==> src/rtl/alu_share_arb_pkg.sv <==
// Shared types and constants for the two-requester shared-ALU arbiter.
package alu_arb_pkg;

    typedef enum logic [1:0] {
        IDLE,
        EXEC,
        RESP
    } state_e;

    typedef logic req_id_t;

    localparam int unsigned OP_ADD = 0;
    localparam int unsigned OP_EQ  = 1;

endpackage

==> src/rtl/alu_share_arb_rr_arb2.sv <==
// Two-input round-robin grant: a lone requester wins, a tie goes to the pointer.
module rr_arb2
    import alu_arb_pkg::*;
(
    input  logic [1:0] valid,
    input  req_id_t    ptr,
    output logic [1:0] grant
);

    always_comb begin
        grant = '0;
        unique case (valid)
            2'b01:   grant = 2'b01;
            2'b10:   grant = 2'b10;
            2'b11:   grant = ptr ? 2'b10 : 2'b01;
            default: grant = '0;
        endcase
    end

endmodule

==> src/rtl/alu_share_arb.sv <==
// Shares one combinational ALU between two requesters, one operation in flight.
module alu_share_arb
    import alu_arb_pkg::*;
#(
    parameter int unsigned DATA_WIDTH = 8,
    parameter int unsigned CTRLSIG    = 1
) (
    input  logic                  clk,
    input  logic                  rst_n,
    input  logic                  req0_valid,
    input  logic [CTRLSIG-1:0]    req0_ctrl,
    input  logic [DATA_WIDTH-1:0] req0_a,
    input  logic [DATA_WIDTH-1:0] req0_b,
    output logic                  req0_ready,
    input  logic                  req1_valid,
    input  logic [CTRLSIG-1:0]    req1_ctrl,
    input  logic [DATA_WIDTH-1:0] req1_a,
    input  logic [DATA_WIDTH-1:0] req1_b,
    output logic                  req1_ready,
    output logic                  rsp0_valid,
    output logic [DATA_WIDTH-1:0] rsp0_data,
    output logic                  rsp0_eq,
    input  logic                  rsp0_ready,
    output logic                  rsp1_valid,
    output logic [DATA_WIDTH-1:0] rsp1_data,
    output logic                  rsp1_eq,
    input  logic                  rsp1_ready,
    output logic [CTRLSIG-1:0]    alu_ctrl,
    output logic [DATA_WIDTH-1:0] alu_op1,
    output logic [DATA_WIDTH-1:0] alu_op2,
    input  logic [DATA_WIDTH-1:0] alu_out,
    input  logic                  alu_eq
);

    state_e                state_q, state_d;
    req_id_t               ptr_q, ptr_d;
    req_id_t               owner_q, owner_d;
    logic [CTRLSIG-1:0]    ctrl_q, ctrl_d;
    logic [DATA_WIDTH-1:0] a_q, a_d;
    logic [DATA_WIDTH-1:0] b_q, b_d;
    logic [DATA_WIDTH-1:0] res_q, res_d;
    logic                  eq_q, eq_d;
    logic [1:0]            grant;
    logic                  idle;

    rr_arb2 u_arb (
        .valid ({req1_valid, req0_valid}),
        .ptr   (ptr_q),
        .grant (grant)
    );

    assign idle = (state_q == IDLE);

    // Reset gates only the ready outputs; flop inputs are already held by the async clear.
    assign req0_ready = idle & grant[0] & rst_n;
    assign req1_ready = idle & grant[1] & rst_n;

    always_comb begin
        state_d    = state_q;
        ptr_d      = ptr_q;
        owner_d    = owner_q;
        ctrl_d     = ctrl_q;
        a_d        = a_q;
        b_d        = b_q;
        res_d      = res_q;
        eq_d       = eq_q;
        alu_ctrl   = '0;
        alu_op1    = '0;
        alu_op2    = '0;
        rsp0_valid = 1'b0;
        rsp0_data  = '0;
        rsp0_eq    = 1'b0;
        rsp1_valid = 1'b0;
        rsp1_data  = '0;
        rsp1_eq    = 1'b0;
        unique case (state_q)
            IDLE: begin
                if (|grant) begin
                    owner_d = req_id_t'(grant[1]);
                    ctrl_d  = grant[1] ? req1_ctrl : req0_ctrl;
                    a_d     = grant[1] ? req1_a : req0_a;
                    b_d     = grant[1] ? req1_b : req0_b;
                    ptr_d   = req_id_t'(~grant[1]);
                    state_d = EXEC;
                end
            end
            EXEC: begin
                alu_ctrl = ctrl_q;
                alu_op1  = a_q;
                alu_op2  = b_q;
                res_d    = alu_out;
                eq_d     = alu_eq;
                state_d  = RESP;
            end
            RESP: begin
                if (owner_q == 1'b0) begin
                    rsp0_valid = 1'b1;
                    rsp0_data  = res_q;
                    rsp0_eq    = eq_q;
                    if (rsp0_ready) state_d = IDLE;
                end else begin
                    rsp1_valid = 1'b1;
                    rsp1_data  = res_q;
                    rsp1_eq    = eq_q;
                    if (rsp1_ready) state_d = IDLE;
                end
            end
            default: state_d = IDLE;
        endcase
    end

    always_ff @(posedge clk or negedge rst_n) begin
        if (!rst_n) begin
            state_q <= IDLE;
            ptr_q   <= 1'b0;
            owner_q <= 1'b0;
            ctrl_q  <= '0;
            a_q     <= '0;
            b_q     <= '0;
            res_q   <= '0;
            eq_q    <= 1'b0;
        end else begin
            state_q <= state_d;
            ptr_q   <= ptr_d;
            owner_q <= owner_d;
            ctrl_q  <= ctrl_d;
            a_q     <= a_d;
            b_q     <= b_d;
            res_q   <= res_d;
            eq_q    <= eq_d;
        end
    end

endmodule

==> config.mk <==
export PLATFORM = asap7
export DESIGN_NAME = alu_share_arb
export DESIGN_NICKNAME = d
export VERILOG_FILES = /design/src/rtl/alu_share_arb_pkg.sv /design/src/rtl/alu_share_arb_rr_arb2.sv /design/src/rtl/alu_share_arb.sv
export SDC_FILE = /design/constraint.sdc
export NUM_CORES = 1
export LEC_CHECK = 0
export ABC_AREA = 0
export BUFFER_PORTS_ARGS = -buffer_cell BUFx4_ASAP7_75t_R
export CAP_MARGIN = 0
export CORE_MARGIN = 2
export CORE_UTILIZATION = 51
export CORNER = TC
export CTS_BUF_LIST = BUFx8_ASAP7_75t_R BUFx16f_ASAP7_75t_R
export DETAILED_ROUTE_END_ITERATION = 12
export PLACE_DENSITY = 0.95
export SLEW_MARGIN = 30
export SYNTH_ARGS = -nofsm -noshare
export SYNTH_HDL_FRONTEND = slang
export SYNTH_SLANG_ARGS = --single-unit
==> constraint.sdc <==
# times in ps, capacitances in fF
create_clock -name clk -period 690 [get_ports clk]
set_clock_uncertainty 10 [all_clocks]
set_input_delay 34.5 -clock clk [delete_from_list [all_inputs] [get_ports clk]]
set_output_delay 34.5 -clock clk [all_outputs]
set_load 0.5 [all_outputs]
**After elaboration in Yosys (flattened, before gate mapping)**

Cells that the tools add are included.

- Input port bits: 49
- Logic and storage cells: 50
- Register bits after elaboration: 30
- Output and inout port bits: 39

- Multiplexer cells: 25
- Equal/unequal tests: 8
- Reductions and logical operators: 4
- Bitwise logic cells: 5

Operators with widths:

| operator | number |
|---|---|
| 8-bit two-way mux | 8 |
| 2-bit case mux with 3 select lines | 2 |
| 1-bit two-way mux | 10 |
| 2-bit two-way mux | 5 |
| 2-bit equality test (second input constant) | 3 |
| 3-bit != test (second input constant) | 2 |
| 1-bit AND | 4 |
| 2-bit by 1-bit equality test with 1-bit output (second input constant) | 2 |
| 3-bit AND reduction | 1 |
| 2-bit logical NOT | 1 |
| 2-bit by 1-bit != test with 1-bit output (second input constant) | 1 |
| 2-bit AND reduction | 1 |
| 2-bit OR reduction | 1 |
| 1-bit NOT | 1 |

**Depth between registers and ports, before layout**

Gate-level depths: netlist (run 1).

- Word-level depth: 5
- Gate-level depth with buffers: 5
- Depth with buffers taken out: 3

**By module**

Synthesis (run 1) repeated with hierarchy kept, for this count alone.

- Cells, all modules: 183
- Area total of the unflattened synthesis: 24.684 um^2

By module, submodules not included:

| module | instances | area each (um^2) | cells an instance | seq. area each (um^2) |
|---|---|---|---|---|
| alu_share_arb | 1 | 24.407 | 180 | 11.372 |
| rr_arb2 | 1 | 0.277 | 3 | 0.000 |

**Least setup slack after synthesis (run 1)**

Ideal clock, no wire load.

- Path type: register to output
- Start point: register state_q[1]
- End point: output port req1_ready
- Required time: 645.5 ps
- Setup slack: 455.8 ps
- Stages on the path, launching flop included: 6
- Path buffers: 2
- Data arrival time: 189.7 ps
- Cell sequence: DFFASRHQNx1 -> AND2x4 -> AND3x1 -> BUFx2 -> BUFx3 -> AND2x2

- Word-level cells in the longest chain between the ends: 3

RTL lines:

| element | RTL line | text |
|---|---|---|
| start, declared | alu_share_arb.sv:35 | `state_e state_q, state_d;` |
| start signal, assigned | alu_share_arb.sv:123 | `state_q <= state_d;` |
| 2-bit logical NOT | alu_share_arb.sv:52 | `assign idle = (state_q == IDLE);` |
| 1-bit AND (2 in series) | alu_share_arb.sv:56 | `assign req1_ready = idle & grant[1] & rst_n;` |
| end, declared | alu_share_arb.sv:19 | `output logic req1_ready,` |

Every way passes these cells.

**Worst setup path after layout (run 1)**

- Start point: register state_q[0]
- End point: output port rsp1_data[6]

- Word-level cells in the longest chain between the ends: 2

RTL lines:

| element | RTL line | text |
|---|---|---|
| 2-bit equality test | alu_share_arb.sv:76 | `unique case (state_q)` |
| 8-bit two-way mux | alu_share_arb.sv:76 |  |
| end, declared | alu_share_arb.sv:25 | `output logic [DATA_WIDTH-1:0] rsp1_data,` |

Every way passes these cells.

==> results of run 1 <==
## cell usage after synthesis (all sizes together)
cell type | count | area, sq um
OA211 | 1 | 0.1166
AND2 | 4 | 0.4082
TIEHI | 1 | 0.04374
OR3 | 2 | 0.1750
NOR2 | 18 | 1.575
OR2 | 1 | 0.08748
DFFASRHQN | 30 | 11.37
NAND2 | 2 | 0.1750
BUF | 14 | 1.298
AO222 | 17 | 2.974
AND3 | 27 | 2.362
AO21 | 10 | 0.8748
OAI21 | 2 | 0.2333
AOI21 | 2 | 0.2333
INV | 32 | 1.400
## registers in the layout, indices dropped and copies added, names as in the netlist
signal	count
owner_q	1
ptr_q	1
a_q	8
res_q	8
b_q	8
eq_q	1
state_q	2
ctrl_q	1
## kinds of logic after synthesis
logic type	after synthesis	synth area share
AND/OR/NAND/NOR	54	0.2050
AO/OA/AOI/OAI	32	0.1900
flip-flops	30	0.4875
buffers and inverters	46	0.1156
other	1	0.001875
## where the power goes
group / leakage (nW) / internal [mW] / switching, mW
clock network: 1.43 / 0.0294 / 0.0170
logic: 22.1 / 0.0797 / 0.0672
registers: 5.14 / 0.0876 / 0.0175
total: 28.7 / 0.197 / 0.102
## per-stage QoR
stage	utilization	instances	power, mW	worst slack [ps]
CTS	0.7997	320	0.2956	264.6
floorplan	-	192	0.2125	455.8
detailed placement	0.7739	313	0.2495	316.0
global placement	0.7739	313	0.2466	317.3
finish	0.8065	322	0.2986	302.5
global route	0.8065	322	0.3096	290.4
## cells in the final DEF (no fill, tap or decap)
cell type / n
AOI21x1: 2
BUFx2: 1
OA211x2: 1
NAND2x1: 2
AO21x1: 10
AO222x2: 17
BUFx8: 6
OR2x2: 1
NOR2x1: 18
INVx1: 32
OR3x1: 2
TIEHIx1: 30
AND3x1: 27
BUFx6f: 2
OAI21x1: 2
AND2x4: 1
AND2x2: 3
DFFASRHQNx1: 30
BUFx4: 87
## critical path, cell delays in order, from the launching register on
cell         delay, ps
DFFASRHQNx1         63
INVx1               96
OR3x1               81
NOR2x1              22
BUFx4               30
## worst max-delay path by stage
| stage | startpoint | end | slack [ps] | cells past startpoint |
|---|---|---|---|---|
| finish | state_q[0] | rsp1_data[6] | 302 | 4 |
| global placement | state_q[1] | req1_ready | 317 | 4 |
| detailed placement | state_q[1] | req1_ready | 316 | 4 |
| global route | state_q[0] | rsp1_data[6] | 290 | 4 |
| CTS | state_q[1] | req1_ready | 265 | 4 |
| floorplan | state_q[1] | req1_ready | 456 | 5 |
## final cells by class
cell class	instances	area [sq um]	area share
clock buffers	6	1.050	0.03000
inverters	32	1.400	0.04000
multi-input cells	86	9.215	0.2633
flip-flops and latches	30	11.37	0.3250
well taps	48	1.400	0.04000
tie cells	30	1.312	0.03750
repair buffers	90	9.244	0.2642
## per-layer routing
metal	vias to the layer above	track usage	part of all wire	routed length, um
M4	43	0.05767	0.19	121
M2	1012	0.1304	0.31	201
M1	746	-	-	-
M5	0	0.03004	0.067	43
M7	-	0	0	0
M3	217	0.1192	0.43	274
M6	0	0	0	0
==> results.json, run 1 <==
{
  "dp_hpwl_um": 507.2,
  "first_pass_iters": 4,
  "hold_viol_final": 0,
  "coreArea_sq_um": 43.39,
  "cts_buffer_depth": 2,
  "finalSetupViolations": 0,
  "htreeDepth": 2,
  "holdCritPathClass": "in2async",
  "startpoint_type": "flip-flop",
  "worst_pin_slew_ps": 201.2,
  "layout_min_cycle_time_ps": 387.5,
  "cts.clk_slew.worst_paths_ps": 13,
  "reg2reg_slack_ps": 385,
  "ys_types": 19,
  "synthCells": 163,
  "required_ps": 646,
  "arrival_ps": 343,
  "peakVddDrop_mv": 2.365,
  "vias": 2018,
  "ys_ff_latch": 30,
  "wirelength_um": 640,
  "drc": 0,
  "r2r_end": "b_q[0]",
  "n_antenna_cell": 0,
  "max-cap-violations": 0,
  "die_area_sq_um": 115.8,
  "grt-ovfl-total": 0,
  "r2r_cells": 4,
  "drtIter0Drc": 55,
  "io_buffer_count": 87,
  "rows": 24,
  "cts_buffers": 5,
  "nFillCells": 200,
  "post_dp_cell_area_sq_um": 33.58,
  "yosysWarnings": 1,
  "design_area_sq_um": 34.99,
  "grt_usage": 0.06785,
  "vias_per_cell": 6.267,
  "clk_latency_ps": 46,
  "critPathKind": "reg2out",
  "crit_path_end_kind": "output port",
  "gp_congestion": 0.5278,
  "power.leakage_nw": 28.70,
  "initial_core_util": 0.5376,
  "fin_setup_tns_ps": 0,
  "syn_area_sq_um": 23.33,
  "grt_pass1_wl_um": 963,
  "ant_nets": 0,
  "area_delta_synth_final_pct": 50.00,
  "whs_ps": 5.497,
  "max_freq_mhz": 2581,
  "grt_max_degree": 33,
  "tritoncts": "built",
  "grt_pass1_vias": 1886,
  "rr_startpoint": "state_q[1]",
  "root_buffer": "BUFx8",
  "fin_crit_sh": 0.5616,
  "cts_hold_buf": 1,
  "fp.dieH_um": 10.76,
  "ctsResizeCount": 0,
  "relSlewSlack": 0.3713,
  "status": "complete, no violations",
  "drive_above_1_share": 0.4343,
  "clock-sinks": 30,
  "finalMaxSlewViolations": 0,
  "nets": 324,
  "rsz0062_at_grt": "false",
  "ys_seq_area_frac": 0.4875,
  "wl_per_cell_um": 1.988,
  "power_density_mw_per_mm2": 8533,
  "die_width_um": 10.76,
  "avgSynthCellArea_sq_um": 0.1431,
  "io-pin-count": 88,
  "postCtsSetupRepairBufs": 0,
  "path_max_fanout": 30
}
(Power assumes the default switching activity.)
==> inputs of run 2 (changes only) <==
CORE_UTILIZATION = 48   (was 51)
PLACE_DENSITY = 0.93   (was 0.95)
clock period = 390 ps   (was 690 ps; I/O delays follow)
==> results.json, run 2 (synthesis results as in run 1) <==
{
  "required_ps": 361,
  "wirelength_um": 689,
  "path_max_fanout": 19,
  "wl_per_cell_um": 1.941,
  "max-cap-violations": 0,
  "top_regs": "a_q (8), b_q (8), res_q (8)",
  "power.internal_uw": 350.7,
  "reg2reg_slack_ps": 121,
  "drtIter0Drc": 66,
  "drc": 0,
  "layout_min_cycle_time_ps": 311.2,
  "final_common_cell": "BUFx4",
  "rows": 25,
  "worst_pin_slew_ps": 151.7,
  "hold_viol_final": 0,
  "power_density_mw_per_mm2": 14400,
  "vias": 2106,
  "p_total_uw": 535.1,
  "grt_usage": 0.06432,
  "comb_power_share": 0.499,
  "postCtsSetupRepairBufs": 0,
  "slowest_delay_ps": 80,
  "status": "complete, no violations",
  "startpoint_type": "flip-flop",
  "peakVddDrop_mv": 3.537,
  "grt_max_degree": 31,
  "max_freq_mhz": 3213,
  "busiest_layer": "M3",
  "fin_crit_sh": 0.7980,
  "root_buffer": "BUFx8",
  "final_cell_mix": "BUFx4 (87), INVx1 (33), DFFASRHQNx1 (30), TIEHIx1 (30), BUFx2 (30)",
  "initial_core_util": 0.5000,
  "p_clk_frac": 0.160,
  "n_antenna_cell": 0,
  "fp.dieH_um": 10.97,
  "cp_slowest_cell": "AND3x1",
  "fin_setup_tns_ps": 0,
  "critPathKind": "reg2out",
  "drive_above_1_share": 0.4885,
  "finalSetupViolations": 0,
  "clock-sinks": 30,
  "crit_chain": "NAND2x1 > AND3x1 > AND2x2 > BUFx4",
  "seqPwrFrac": 0.342,
  "die_width_um": 10.97,
  "gp_congestion": 0.5372,
  "arrival_ps": 282,
  "rsz0062_at_grt": "false",
  "io_buffer_count": 87,
  "io-pin-count": 88,
  "grt-ovfl-total": 0,
  "crit_path_end_kind": "output port",
  "htreeDepth": 2,
  "cts.clk_slew.worst_paths_ps": 13,
  "use_m4": 0.04987,
  "power.leakage_nw": 30.52,
  "finalMaxSlewViolations": 0,
  "dp_hpwl_um": 520.9,
  "sw_frac_of_total": 0.3444,
  "gr-usage-m2": 0.1171,
  "fin_ws_ps": 78.76,
  "grt_pass1_wl_mm": 1.002,
  "vias_per_cell": 5.932,
  "clk_latency_ps": 46,
  "grtUsagem3": 0.1180,
  "nFillCells": 225,
  "first_pass_iters": 4,
  "coreArea_sq_um": 46.66,
  "ant_nets": 0,
  "die_area_sq_um": 120.4,
  "grt_pass1_vias": 1978,
  "nets": 353,
  "relSlewSlack": 0.5260,
  "cts_buffers": 5,
  "area_delta_synth_final_pct": 59.25,
  "cts_buffer_depth": 2,
  "tritoncts": "built",
  "holdCritPathClass": "in2reg",
  "dp_slack_ps": 130.2,
  "power.switching_uw": 184.3
}
[run 2: cell types whose count changed in the layout (fill, tap and decap cells not counted), sizes merged]
cell	change
BUF	+29
INV	+2
[run 2: through the flow]
step	cell area, sq um	util	cells	hold WS (ps)
after floorplan	24.60	-	192	-11.66
after global placement	33.81	0.7247	317	26.49
after detailed placement	33.81	0.7247	317	27.24
after CTS	36.06	0.7728	340	0.06538
after global routing	37.15	0.7963	355	0.1212
final	37.15	0.7963	355	0.9336
[run 2: area by class of cell]
class	count	area [sq um]	share of cell area
sequential	30	11.37	0.3061
inverter	32	1.400	0.03768
clock buffer	6	1.050	0.02826
timing repair buffer	119	11.24	0.3026
tap	50	1.458	0.03925
clock inverter	2	0.1021	0.002747
tie	30	1.312	0.03532
multi-input combinational	86	9.215	0.2480
[run 2: metal layers]
| metal | vias to the layer above | routed length, um |
|---|---|---|
| M1 | 806 | - |
| M5 | 0 | 41 |
| M2 | 1058 | 205 |
| M7 | - | 0 |
| M4 | 45 | 120 |
| M3 | 197 | 321 |
| M6 | 0 | 0 |
[run 2: final timing paths]
kind                           start    endpoint  cells past startpoint
max in group asynchronous      rst_n      b_q[4]                      3
min in group asynchronous      rst_n      b_q[0]                      3
setup reg to reg               ptr_q      b_q[5]                      4
hold / removal             req0_b[2]      b_q[2]                      2
setup / recovery               ptr_q  req1_ready                      4
hold reg to reg                ptr_q       ptr_q                      1
[run 2: critical path, delay by kind of cell, from the launching register on]
kind	cells	cell delay (ps)
buf+inv	1	23
simple gates	3	141
flops	1	70
[run 2: power groups by stage]
stage          combinational, mW  sequential, mW  clock, mW
6_report                   0.267           0.183     0.0854
5_1_grt                    0.279           0.185     0.0889
3_3_place_gp               0.255           0.184          0
4_1_cts                    0.264           0.183     0.0856
3_5_place_dp               0.259           0.185          0
2_1_floorplan              0.194           0.182          0
[run 2: what timing repair did]
| action | CTS | global route |
|---|---|---|
| gates resized for setup | 0 | 0 |
| hold endpoints to repair | 42 | 15 |
| hold buffers | 15 | 15 |
| endpoints found under the setup margin | 0 | 0 |
